**src/rtl/mem_port_arbiter.sv**
```systemverilog
// Shares one unified instruction/data memory port between fetch (IF) and load/store (D).
// Each access goes arbitrate -> issue -> wait out the read latency -> return, and only
// one access is ever outstanding.
// Build option: define MEM_PORT_ARB_RR_EN for round-robin arbitration. Otherwise D has
// fixed priority, and IF wins once D has been granted STARVE_LIMIT times in a row while
// if_req was waiting.
module mem_port_arbiter #(
  parameter int unsigned ADDR_W       = 32,
  parameter int unsigned DATA_W       = 32,
  parameter int unsigned MEM_LATENCY  = 1,
  parameter int unsigned STARVE_LIMIT = 4
) (
  input  logic              clk,
  input  logic              reset,
  input  logic              if_req,
  input  logic [ADDR_W-1:0] if_addr,
  output logic              if_gnt,
  output logic              if_rvalid,
  output logic [DATA_W-1:0] if_rdata,
  input  logic              d_req,
  input  logic              d_we,
  input  logic [ADDR_W-1:0] d_addr,
  input  logic [DATA_W-1:0] d_wdata,
  output logic              d_gnt,
  output logic              d_rvalid,
  output logic [DATA_W-1:0] d_rdata,
  output logic [ADDR_W-1:0] mem_addr,
  output logic [DATA_W-1:0] mem_wdata,
  output logic              mem_we,
  input  logic [DATA_W-1:0] mem_rdata,
  output logic              busy
);

  // WAIT plus RESP span MEM_LATENCY cycles, and RESP is always the final one.
  // mem_rdata is captured on the edge that leaves RESP, so the single IDLE cycle that
  // follows carries rvalid and is also the next arbitration cycle.
  localparam logic [3:0] LatLast = 4'(MEM_LATENCY - 1);

  typedef enum logic [1:0] {StIdle, StWait, StResp} state_e;

  state_e            state_q, state_d;
  logic [3:0]        lat_cnt_q, lat_cnt_d;
  logic              if_gnt_q, if_gnt_d, d_gnt_q, d_gnt_d;
  logic              if_rvalid_q, if_rvalid_d, d_rvalid_q, d_rvalid_d;
  logic [DATA_W-1:0] if_rdata_q, if_rdata_d, d_rdata_q, d_rdata_d;
  logic [ADDR_W-1:0] mem_addr_q, mem_addr_d;
  logic [DATA_W-1:0] mem_wdata_q, mem_wdata_d;
  logic              mem_we_q, mem_we_d;
  logic              own_if_q, own_if_d;  // outstanding access belongs to IF
  logic              own_we_q, own_we_d;  // outstanding access is a write
  logic              pick_if, pick_d;

`ifdef MEM_PORT_ARB_RR_EN
  logic last_d_q, last_d_d;  // 1: D won the last grant
`else
  localparam logic [3:0] StarveLim = 4'(STARVE_LIMIT);
  logic [3:0] starve_q, starve_d;
`endif

  // Winner selection among the current requests.
  always_comb begin
`ifdef MEM_PORT_ARB_RR_EN
    pick_if = if_req & (~d_req | last_d_q);
`else
    pick_if = if_req & (~d_req | (starve_q == StarveLim));
`endif
    pick_d = d_req & ~pick_if;
  end

  // Next-state and registered-output computation.
  always_comb begin
    state_d     = state_q;
    lat_cnt_d   = lat_cnt_q;
    if_gnt_d    = 1'b0;
    d_gnt_d     = 1'b0;
    if_rvalid_d = 1'b0;
    d_rvalid_d  = 1'b0;
    mem_we_d    = 1'b0;
    if_rdata_d  = if_rdata_q;
    d_rdata_d   = d_rdata_q;
    mem_addr_d  = mem_addr_q;
    mem_wdata_d = mem_wdata_q;
    own_if_d    = own_if_q;
    own_we_d    = own_we_q;
`ifdef MEM_PORT_ARB_RR_EN
    last_d_d    = last_d_q;
`else
    starve_d    = starve_q;
`endif
    case (state_q)
      StIdle: begin
        if (pick_if || pick_d) begin
          if_gnt_d   = pick_if;
          d_gnt_d    = pick_d;
          own_if_d   = pick_if;
          own_we_d   = pick_d & d_we;
          mem_we_d   = pick_d & d_we;
          mem_addr_d = pick_if ? if_addr : d_addr;
          // mem_wdata keeps the last store data; reads and fetches leave it alone.
          if (pick_d && d_we) mem_wdata_d = d_wdata;
          lat_cnt_d  = 4'd1;
          state_d    = (LatLast == 4'd0) ? StResp : StWait;
`ifdef MEM_PORT_ARB_RR_EN
          last_d_d   = pick_d;
`else
          if (pick_d && if_req) begin
            starve_d = (starve_q == 4'hF) ? starve_q : starve_q + 4'd1;
          end else begin
            starve_d = 4'd0;
          end
`endif
        end
      end
      StWait: begin
        if (lat_cnt_q >= LatLast) begin
          state_d = StResp;
        end else begin
          lat_cnt_d = lat_cnt_q + 4'd1;
        end
      end
      StResp: begin
        state_d   = StIdle;
        lat_cnt_d = 4'd0;
        if (own_if_q) begin
          if_rvalid_d = 1'b1;
          if_rdata_d  = mem_rdata;
        end else begin
          d_rvalid_d = 1'b1;
          if (!own_we_q) d_rdata_d = mem_rdata;
        end
      end
      default: state_d = StIdle;
    endcase
  end

  // State and output registers; reset abandons any access in flight.
  always_ff @(posedge clk or posedge reset) begin
    if (reset) begin
      state_q     <= StIdle;
      lat_cnt_q   <= 4'd0;
      if_gnt_q    <= 1'b0;
      d_gnt_q     <= 1'b0;
      if_rvalid_q <= 1'b0;
      d_rvalid_q  <= 1'b0;
      if_rdata_q  <= '0;
      d_rdata_q   <= '0;
      mem_addr_q  <= '0;
      mem_wdata_q <= '0;
      mem_we_q    <= 1'b0;
      own_if_q    <= 1'b0;
      own_we_q    <= 1'b0;
`ifdef MEM_PORT_ARB_RR_EN
      last_d_q    <= 1'b1;
`else
      starve_q    <= 4'd0;
`endif
    end else begin
      state_q     <= state_d;
      lat_cnt_q   <= lat_cnt_d;
      if_gnt_q    <= if_gnt_d;
      d_gnt_q     <= d_gnt_d;
      if_rvalid_q <= if_rvalid_d;
      d_rvalid_q  <= d_rvalid_d;
      if_rdata_q  <= if_rdata_d;
      d_rdata_q   <= d_rdata_d;
      mem_addr_q  <= mem_addr_d;
      mem_wdata_q <= mem_wdata_d;
      mem_we_q    <= mem_we_d;
      own_if_q    <= own_if_d;
      own_we_q    <= own_we_d;
`ifdef MEM_PORT_ARB_RR_EN
      last_d_q    <= last_d_d;
`else
      starve_q    <= starve_d;
`endif
    end
  end

  assign if_gnt    = if_gnt_q;
  assign d_gnt     = d_gnt_q;
  assign if_rvalid = if_rvalid_q;
  assign d_rvalid  = d_rvalid_q;
  assign if_rdata  = if_rdata_q;
  assign d_rdata   = d_rdata_q;
  assign mem_addr  = mem_addr_q;
  assign mem_wdata = mem_wdata_q;
  assign mem_we    = mem_we_q;
  assign busy      = (state_q != StIdle);

endmodule
```
**config.mk**
```make
export PLATFORM = asap7
export DESIGN_NAME = mem_port_arbiter
export DESIGN_NICKNAME = d
export VERILOG_FILES = /design/src/rtl/mem_port_arbiter.sv
export SDC_FILE = /design/constraint.sdc
export NUM_CORES = 1
export LEC_CHECK = 0
export ABC_AREA = 1
export BUFFER_PORTS_ARGS = -buffer_cell BUFx4_ASAP7_75t_R
export CAP_MARGIN = 25
export CORE_MARGIN = 1
export CORE_UTILIZATION = 36
export CORNER = WC
export DETAILED_ROUTE_END_ITERATION = 6
export PLACE_DENSITY = 0.65
export SYNTH_ARGS = -nofsm -noshare
export SYNTH_HDL_FRONTEND = slang
export SYNTH_SLANG_ARGS = --single-unit
```
**constraint.sdc**
```tcl
# times in ps, capacitances in fF
create_clock -name clk -period 880 [get_ports clk]
set_input_delay 264 -clock clk [delete_from_list [all_inputs] [get_ports clk]]
set_output_delay 264 -clock clk [all_outputs]
set_load 2 [all_outputs]
```
==> run metrics, run 1 <==
GRT Residual Overflow=0; Avg Synthesized Cell Area=roughly 0.15 um2; Worst Setup Path Type=flop to output pin; final setup vio count=0; Hold-fix buffers, CTS=0; CTS Sinks=140; #FFs+latches synth=140; Core Box Area=291 um2; P&R area growth vs syn=36.1%; min cycle time layout=slightly below 600 ps; post-CTS setup buffer count=0; Tot Pwr=~600 uW; gpl congestion=0.541; grt M2 use=0.171; DRT iter0 DRCs=135; setup TNS=0 ps; slowest stage cell, crit path=DFFASRHQNx1; Total Routing Usage GR=0.0795; CTS max path bufs=2; Initial Util=0.365; run status=complete, no violations; first-pass GRT wire length=~3700 um; hold endpoint=own_we_q$_DFFE_PP0P_; worst-skew pair later-pin latency=about 130 ps; Placement Setup Slack=roughly 210 ps; startpoint types=flop; area of the mapped netlist=around 110 um2; Std-Cell Rows=between 60 and 70; Final Skew=9.48 ps; RSZ-0062 raised after global routing=false; Worst-path clk slew=around 25 ps; I/O pin total=roughly 270; CTS tree=done; largest net degree at the start of global routing=88; relative slew slack=0.221; total number of vias=7330; reg2reg start=state_q[1]$_DFFE_PP0P_; Post-synth top flop=DFFASRHQNx1; Clk Tree Root Cell=BUFx4; Hold Crit Start=own_we_q$_DFFE_PP0P_; Worst R2R End=mem_wdata[17]$_DFFE_PP0P_; DP HPWL=1750 um; Hold Vio Cnt, Final=0; M3 Routed Length=roughly 1100 um; Bufs and invs on worst path=2; Cell variety after synth=26; Worst path top cell family by delay=flip-flops; diode count=0; DRT Pass-1 Iters=4; Layout Nets=1241; Slew @ Worst Pin=249 ps; final worst path period share=0.675; GRT M3 Usage=0.149; WL M4=194 um; global route hottest layer=M2; critical path's largest stage delay=roughly 120 ps; share of cells above drive strength 1=0.342; hold depth=1; CP max FO=4; Detail Route Antenna Nets=0; Peak Freq=1680 MHz; crit-path cells=INVx3 > BUFx4; number of remaining DRC errors=0; Min-Delay Path Class=flop to flop; pwr/cell area=4140 mW/mm2; CP endpoint kind=output pin; Peak VDD IR=1.22 mV; Critical Path RT=616 ps; vias in the first global route=7181; Reg2Reg Setup Slack=365 ps; wire length on M2=roughly 860 um; total die area=368 um2; die width=19.2 um; fillers=1517; sequential area share after synthesis=0.500; max-slew violations=0; Core Util, Final=0.496; TritonCTS Buffers=17; post-cts repair resize count=0; # port buffers=between 200 and 300; leak pwr=1.41 uW; R2R depth=7; Post-Route WL=2380 um; Worst Path Arrival=330 ps; detail-routed via count per cell=just under 6; H-tree lvl count=4; Syn Inst Count=~720; M4 Use GR=0.0268; DIE HEIGHT=between 15 and 20 um; fin worst setup slack=286 ps; asr flop ratio synth=1.00; Syn. warnings=1; wire per inst=1.91 um; max cap viols=0
## worst max path at each step
| stage | from | end | slack, ps | depth (start not counted) |
|---|---|---|---|---|
| finish | state_q[1]$_DFFE_PP0P_ | busy | 286 | 2 |
| global placement | d_req | mem_wdata[22]$_DFFE_PP0P_ | 210 | 8 |
| CTS | state_q[1]$_DFFE_PP0P_ | busy | 281 | 2 |
| detailed placement | d_req | mem_wdata[23]$_DFFE_PP0P_ | 210 | 8 |
| floorplan | reset | d_gnt$_DFF_PP0_ | 297 | 1 |
| global route | state_q[1]$_DFFE_PP0P_ | busy | 268 | 2 |
## cell type report
cell class              instances  area [um2]  area share
flip-flops and latches        140        53.1       0.367
multi-input cells             388        41.7       0.289
repair buffers                274        28.0       0.194
inverters                     147        6.82      0.0472
tie cells                     140        6.12      0.0424
clock buffers                  23        4.48      0.0310
well taps                     126        3.67      0.0254
clock inverters                 8       0.671     0.00464
## synthesized netlist by cell type, types with 2 or more instances
cell type | n | area share
DFFASRHQNx1 | 140 | 0.50
NOR3x1 | 2 | 0.0030
XNOR2x2 | 2 | 0.0030
BUFx3 | 4 | 0.0033
INVx2 | 2 | 0.0011
INVx3 | 3 | 0.0021
BUFx2 | 23 | 0.016
INVx1 | 140 | 0.058
NAND2x1 | 40 | 0.033
NAND3x1 | 34 | 0.051
AOI21x1 | 67 | 0.074
INVx8 | 2 | 0.0027
NAND2x2 | 30 | 0.041
AND2x2 | 34 | 0.028
OAI21x1 | 37 | 0.041
NOR2x1 | 71 | 0.059
BUFx4f | 3 | 0.0033
AO21x1 | 66 | 0.054
BUFx6f | 8 | 0.011
BUFx12f | 4 | 0.0099
## cell usage in the layout, fill, tap and decap left out
| master | Yosys | final |
|---|---|---|
| BUFx4 | 0 | 267 |
| DFFASRHQNx1 | 140 | 140 |
| TIEHIx1 | 1 | 140 |
| INVx1 | 140 | 139 |
| NOR2x1 | 71 | 71 |
| AOI21x1 | 67 | 67 |
| AO21x1 | 66 | 65 |
| NAND2x1 | 40 | 40 |
| OAI21x1 | 37 | 37 |
| AND2x2 | 34 | 34 |
| NAND3x1 | 34 | 34 |
| NAND2x2 | 30 | 30 |
| BUFx10 | 0 | 18 |
| INVx3 | 3 | 6 |
| BUFx3 | 4 | 5 |
| BUFx8 | 0 | 4 |
| INVx4 | 0 | 4 |
| INVx8 | 2 | 2 |
| INVx2 | 2 | 2 |
| XNOR2x2 | 2 | 2 |
| NOR3x1 | 2 | 2 |
| BUFx5 | 0 | 2 |
| AND3x1 | 1 | 1 |
| AO21x2 | 0 | 1 |
| OA21x2 | 1 | 1 |
| AND2x4 | 1 | 1 |
| OAI22x1 | 1 | 1 |
| XOR2x2 | 1 | 1 |
| INVx6 | 0 | 1 |
| INVx5 | 0 | 1 |
| BUFx6f | 8 | 1 |
## sequential cells by signal (all words and copies together) (netlist names)
signal     count
starve_q       4
state_q        1
if_gnt         1
own_if_q       1
mem_we         1
mem_wdata     32
own_we_q       1
d_rdata       32
d_rvalid       1
if_rvalid      1
d_gnt          1
mem_addr      32
if_rdata      32
## metal layers
layer  up-vias  part of all wire
M3         407              0.46
M2        3909              0.36
M4         188             0.082
M7           -                 0
M5           2             0.094
M6           0                 0
M1        2824                 -
## cell families after synthesis
family,synth area share
other cells,0.000412
compound gates,0.171
xor+xnor,0.00453
flops,0.500
buf+inv,0.107
simple gates,0.217
## report_power, final
group	internal, uW	total [uW]	switching, uW
registers	189	214	25.2
logic	125	240	115
clock network	85.2	144	58.7
## stage by stage
stage	hold WS, ps	std cells	cell area (um2)
after floorplan	78.4	857	112
after global placement	89.3	1215	139
after detailed placement	89.6	1215	139
after CTS	89.5	1246	145
after global routing	94.6	1246	145
final	86.3	1246	145
Power figures use the tool's default switching activity.
==> run 2: changes to the inputs <==
--- a/config.mk
+++ b/config.mk
@@ -5,14 +5,14 @@
 export SDC_FILE = /design/constraint.sdc
 export NUM_CORES = 1
 export LEC_CHECK = 0
-export ABC_AREA = 1
+export ABC_AREA = 0
 export BUFFER_PORTS_ARGS = -buffer_cell BUFx4_ASAP7_75t_R
 export CAP_MARGIN = 25
 export CORE_MARGIN = 1
 export CORE_UTILIZATION = 36
 export CORNER = WC
 export DETAILED_ROUTE_END_ITERATION = 6
-export PLACE_DENSITY = 0.65
+export PLACE_DENSITY = 0.63
 export SYNTH_ARGS = -nofsm -noshare
 export SYNTH_HDL_FRONTEND = slang
 export SYNTH_SLANG_ARGS = --single-unit
==> constraint.sdc (replaced) <==
# times in ps, capacitances in fF
create_clock -name clk -period 549 [get_ports clk]
set_input_delay 164.7 -clock clk [delete_from_list [all_inputs] [get_ports clk]]
set_output_delay 164.7 -clock clk [all_outputs]
set_load 2 [all_outputs]
==> run metrics, run 2 <==
Hold-fix buffers, CTS=0; Final Skew=roughly 7.4 ps; Multi-input gate area=~36 um2; CP endpoint kind=output pin; CTS tree=done; Syn Inst Count=753; relative slew slack=0.362; die width=19.0 um; leak pwr=1.37 uW; P&R area growth vs syn=37.8%; sequential area share after synthesis=0.512; Critical Path RT=384 ps; Syn. warnings=1; Worst-path clk slew=24 ps; worst-skew pair later-pin latency=123 ps; Core Box Area=283 um2; DIE HEIGHT=19.0 um; top cell type's share of synthesized area=0.512; total number of vias=8006; asr flop ratio synth=1.00; CTS Sinks=140; top cells by count, synth=INVx1 (207), DFFASRHQNx1 (140), OA21x2 (96), NAND2x1 (68), AOI22x1 (64); DP HPWL=~1900 um; Tot Pwr=about 980 uW; gpl congestion=0.544; xor and xnor area share after synthesis=0; DRT Pass-1 Iters=4; vias in the first global route=approximately 7400; post-synthesis compound-gate area fraction=0.226; TritonCTS Buffers=17; wire per inst=1.99 um; Hold Vio Cnt, Final=0; Peak VDD IR=2.22 mV; #FFs+latches synth=140; Min-Delay Path Class=flop to flop; min cycle time layout=515 ps; Peak Freq=1940 MHz; run status=complete, no violations; number of remaining DRC errors=0; # port buffers=266; RSZ-0062 raised after global routing=false; max-slew violations=0; final worst path period share=0.937; Layout Nets=between 1000 and 1500; post-cts repair resize count=0; Post-synth top flop=DFFASRHQNx1; setup TNS=0 ps; Worst Setup Path Type=flop to output pin; share of cells above drive strength 1=0.372; first-pass GRT wire length=3950 um; total die area=about 360 um2; fillers=1572; Std-Cell Rows=62; H-tree lvl count=4; max cap viols=0; Total Routing Usage GR=0.0861; largest family of logic cells by synthesized area=compound AO/OA/AOI/OAI gates; post-synthesis adder-cell area fraction=0; startpoint types=flop; Slew @ Worst Pin=204 ps; Initial Util=0.366; GRT Residual Overflow=0; Worst Path Arrival=350 ps; commonest cells after routing, fill and taps aside=BUFx4 (267), INVx1 (204), DFFASRHQNx1 (140), TIEHIx1 (140), OA21x2 (96); Clk Tree Root Cell=BUFx4; pwr/cell area=6860 mW/mm2; commonest non-fill, non-tap cell in the layout=BUFx4; area of the mapped netlist=104 um2; count leader, synth=INVx1; largest net degree at the start of global routing=a little over 70; CP max FO=8; post-CTS setup buffer count=0; I/O pin total=267; diode count=0; Post-Route WL=2550 um; CTS max path bufs=2; DRT iter0 DRCs=152; top cells by area, synth=DFFASRHQNx1 (51%), OA21x2 (9.5%), AOI22x1 (9.0%); Avg Synthesized Cell Area=around 0.14 um2; Simple-Gate Fraction of Synth Area=0.126; dominant cell type by area after synthesis=DFFASRHQNx1; Detail Route Antenna Nets=0; Seq. cell area=53.1 um2; final setup vio count=0; detail-routed via count per cell=6.25; Cell variety after synth=26
run 2: cells by family after synthesis:
logic type,after synthesis
simple gates,147
other cells,1
flops,140
compound gates,204
buf+inv,261
run 2: path summary, 6_finish.rpt:
| path | startpoint | end | slack, ps | cells past startpoint |
|---|---|---|---|---|
| worst max register to register | starve_q[0]$_DFFE_PP0P_ | starve_q[1]$_DFFE_PP0P_ | 107 | 4 |
| worst min-delay path | mem_wdata[9]$_DFFE_PP0P_ | mem_wdata[9]$_DFFE_PP0P_ | 82 | 1 |
| worst min register to register | mem_wdata[9]$_DFFE_PP0P_ | mem_wdata[9]$_DFFE_PP0P_ | 82 | 1 |
| min in group asynchronous | reset | d_rdata[26]$_DFFE_PP0P_ | 85 | 2 |
| worst max-delay path | state_q[1]$_DFFE_PP0P_ | busy | 34 | 2 |
| max in group asynchronous | reset | mem_wdata[16]$_DFFE_PP0P_ | 291 | 3 |
run 2: stage by stage:
stage,setup WS [ps],util,cells,hold slack (ps),instance area (um2)
6_report,34.3,0.504,1281,82.3,143
5_1_grt,16.4,0.504,1281,77.4,143
4_1_cts,28.1,0.504,1281,83.0,143
3_5_place_dp,58.0,0.486,1249,83.1,137
3_3_place_gp,61.7,0.486,1249,82.6,137
2_1_floorplan,64.8,-,892,79.0,110
run 2: critical path: stages, from the launching register on:
cell and delay, ps:
DFFASRHQNx1 135, INVx1 42, BUFx4 49
run 2: where the power goes:
group          switching, uW  internal (uW)
Clock                   93.6            139
Sequential              42.8            324
Combinational            170            208
Total                    306            671
run 2: final cells by class:
type | instances | area share
sequential | 140 | 0.372
multi-input combinational | 351 | 0.255
timing repair buffer | 287 | 0.204
inverter | 207 | 0.0642
tie | 140 | 0.0429
clock buffer | 24 | 0.0321
tap | 124 | 0.0253
clock inverter | 8 | 0.00450
run 2: layer usage:
layer,vias to the layer above,GRT usage,wire length [um]
M1,2996,-,-
M2,4363,0.204,1030
M6,0,0,0
M3,515,0.149,1090
M5,0,0.0290,114
M7,-,0,0
M4,132,0.0466,319
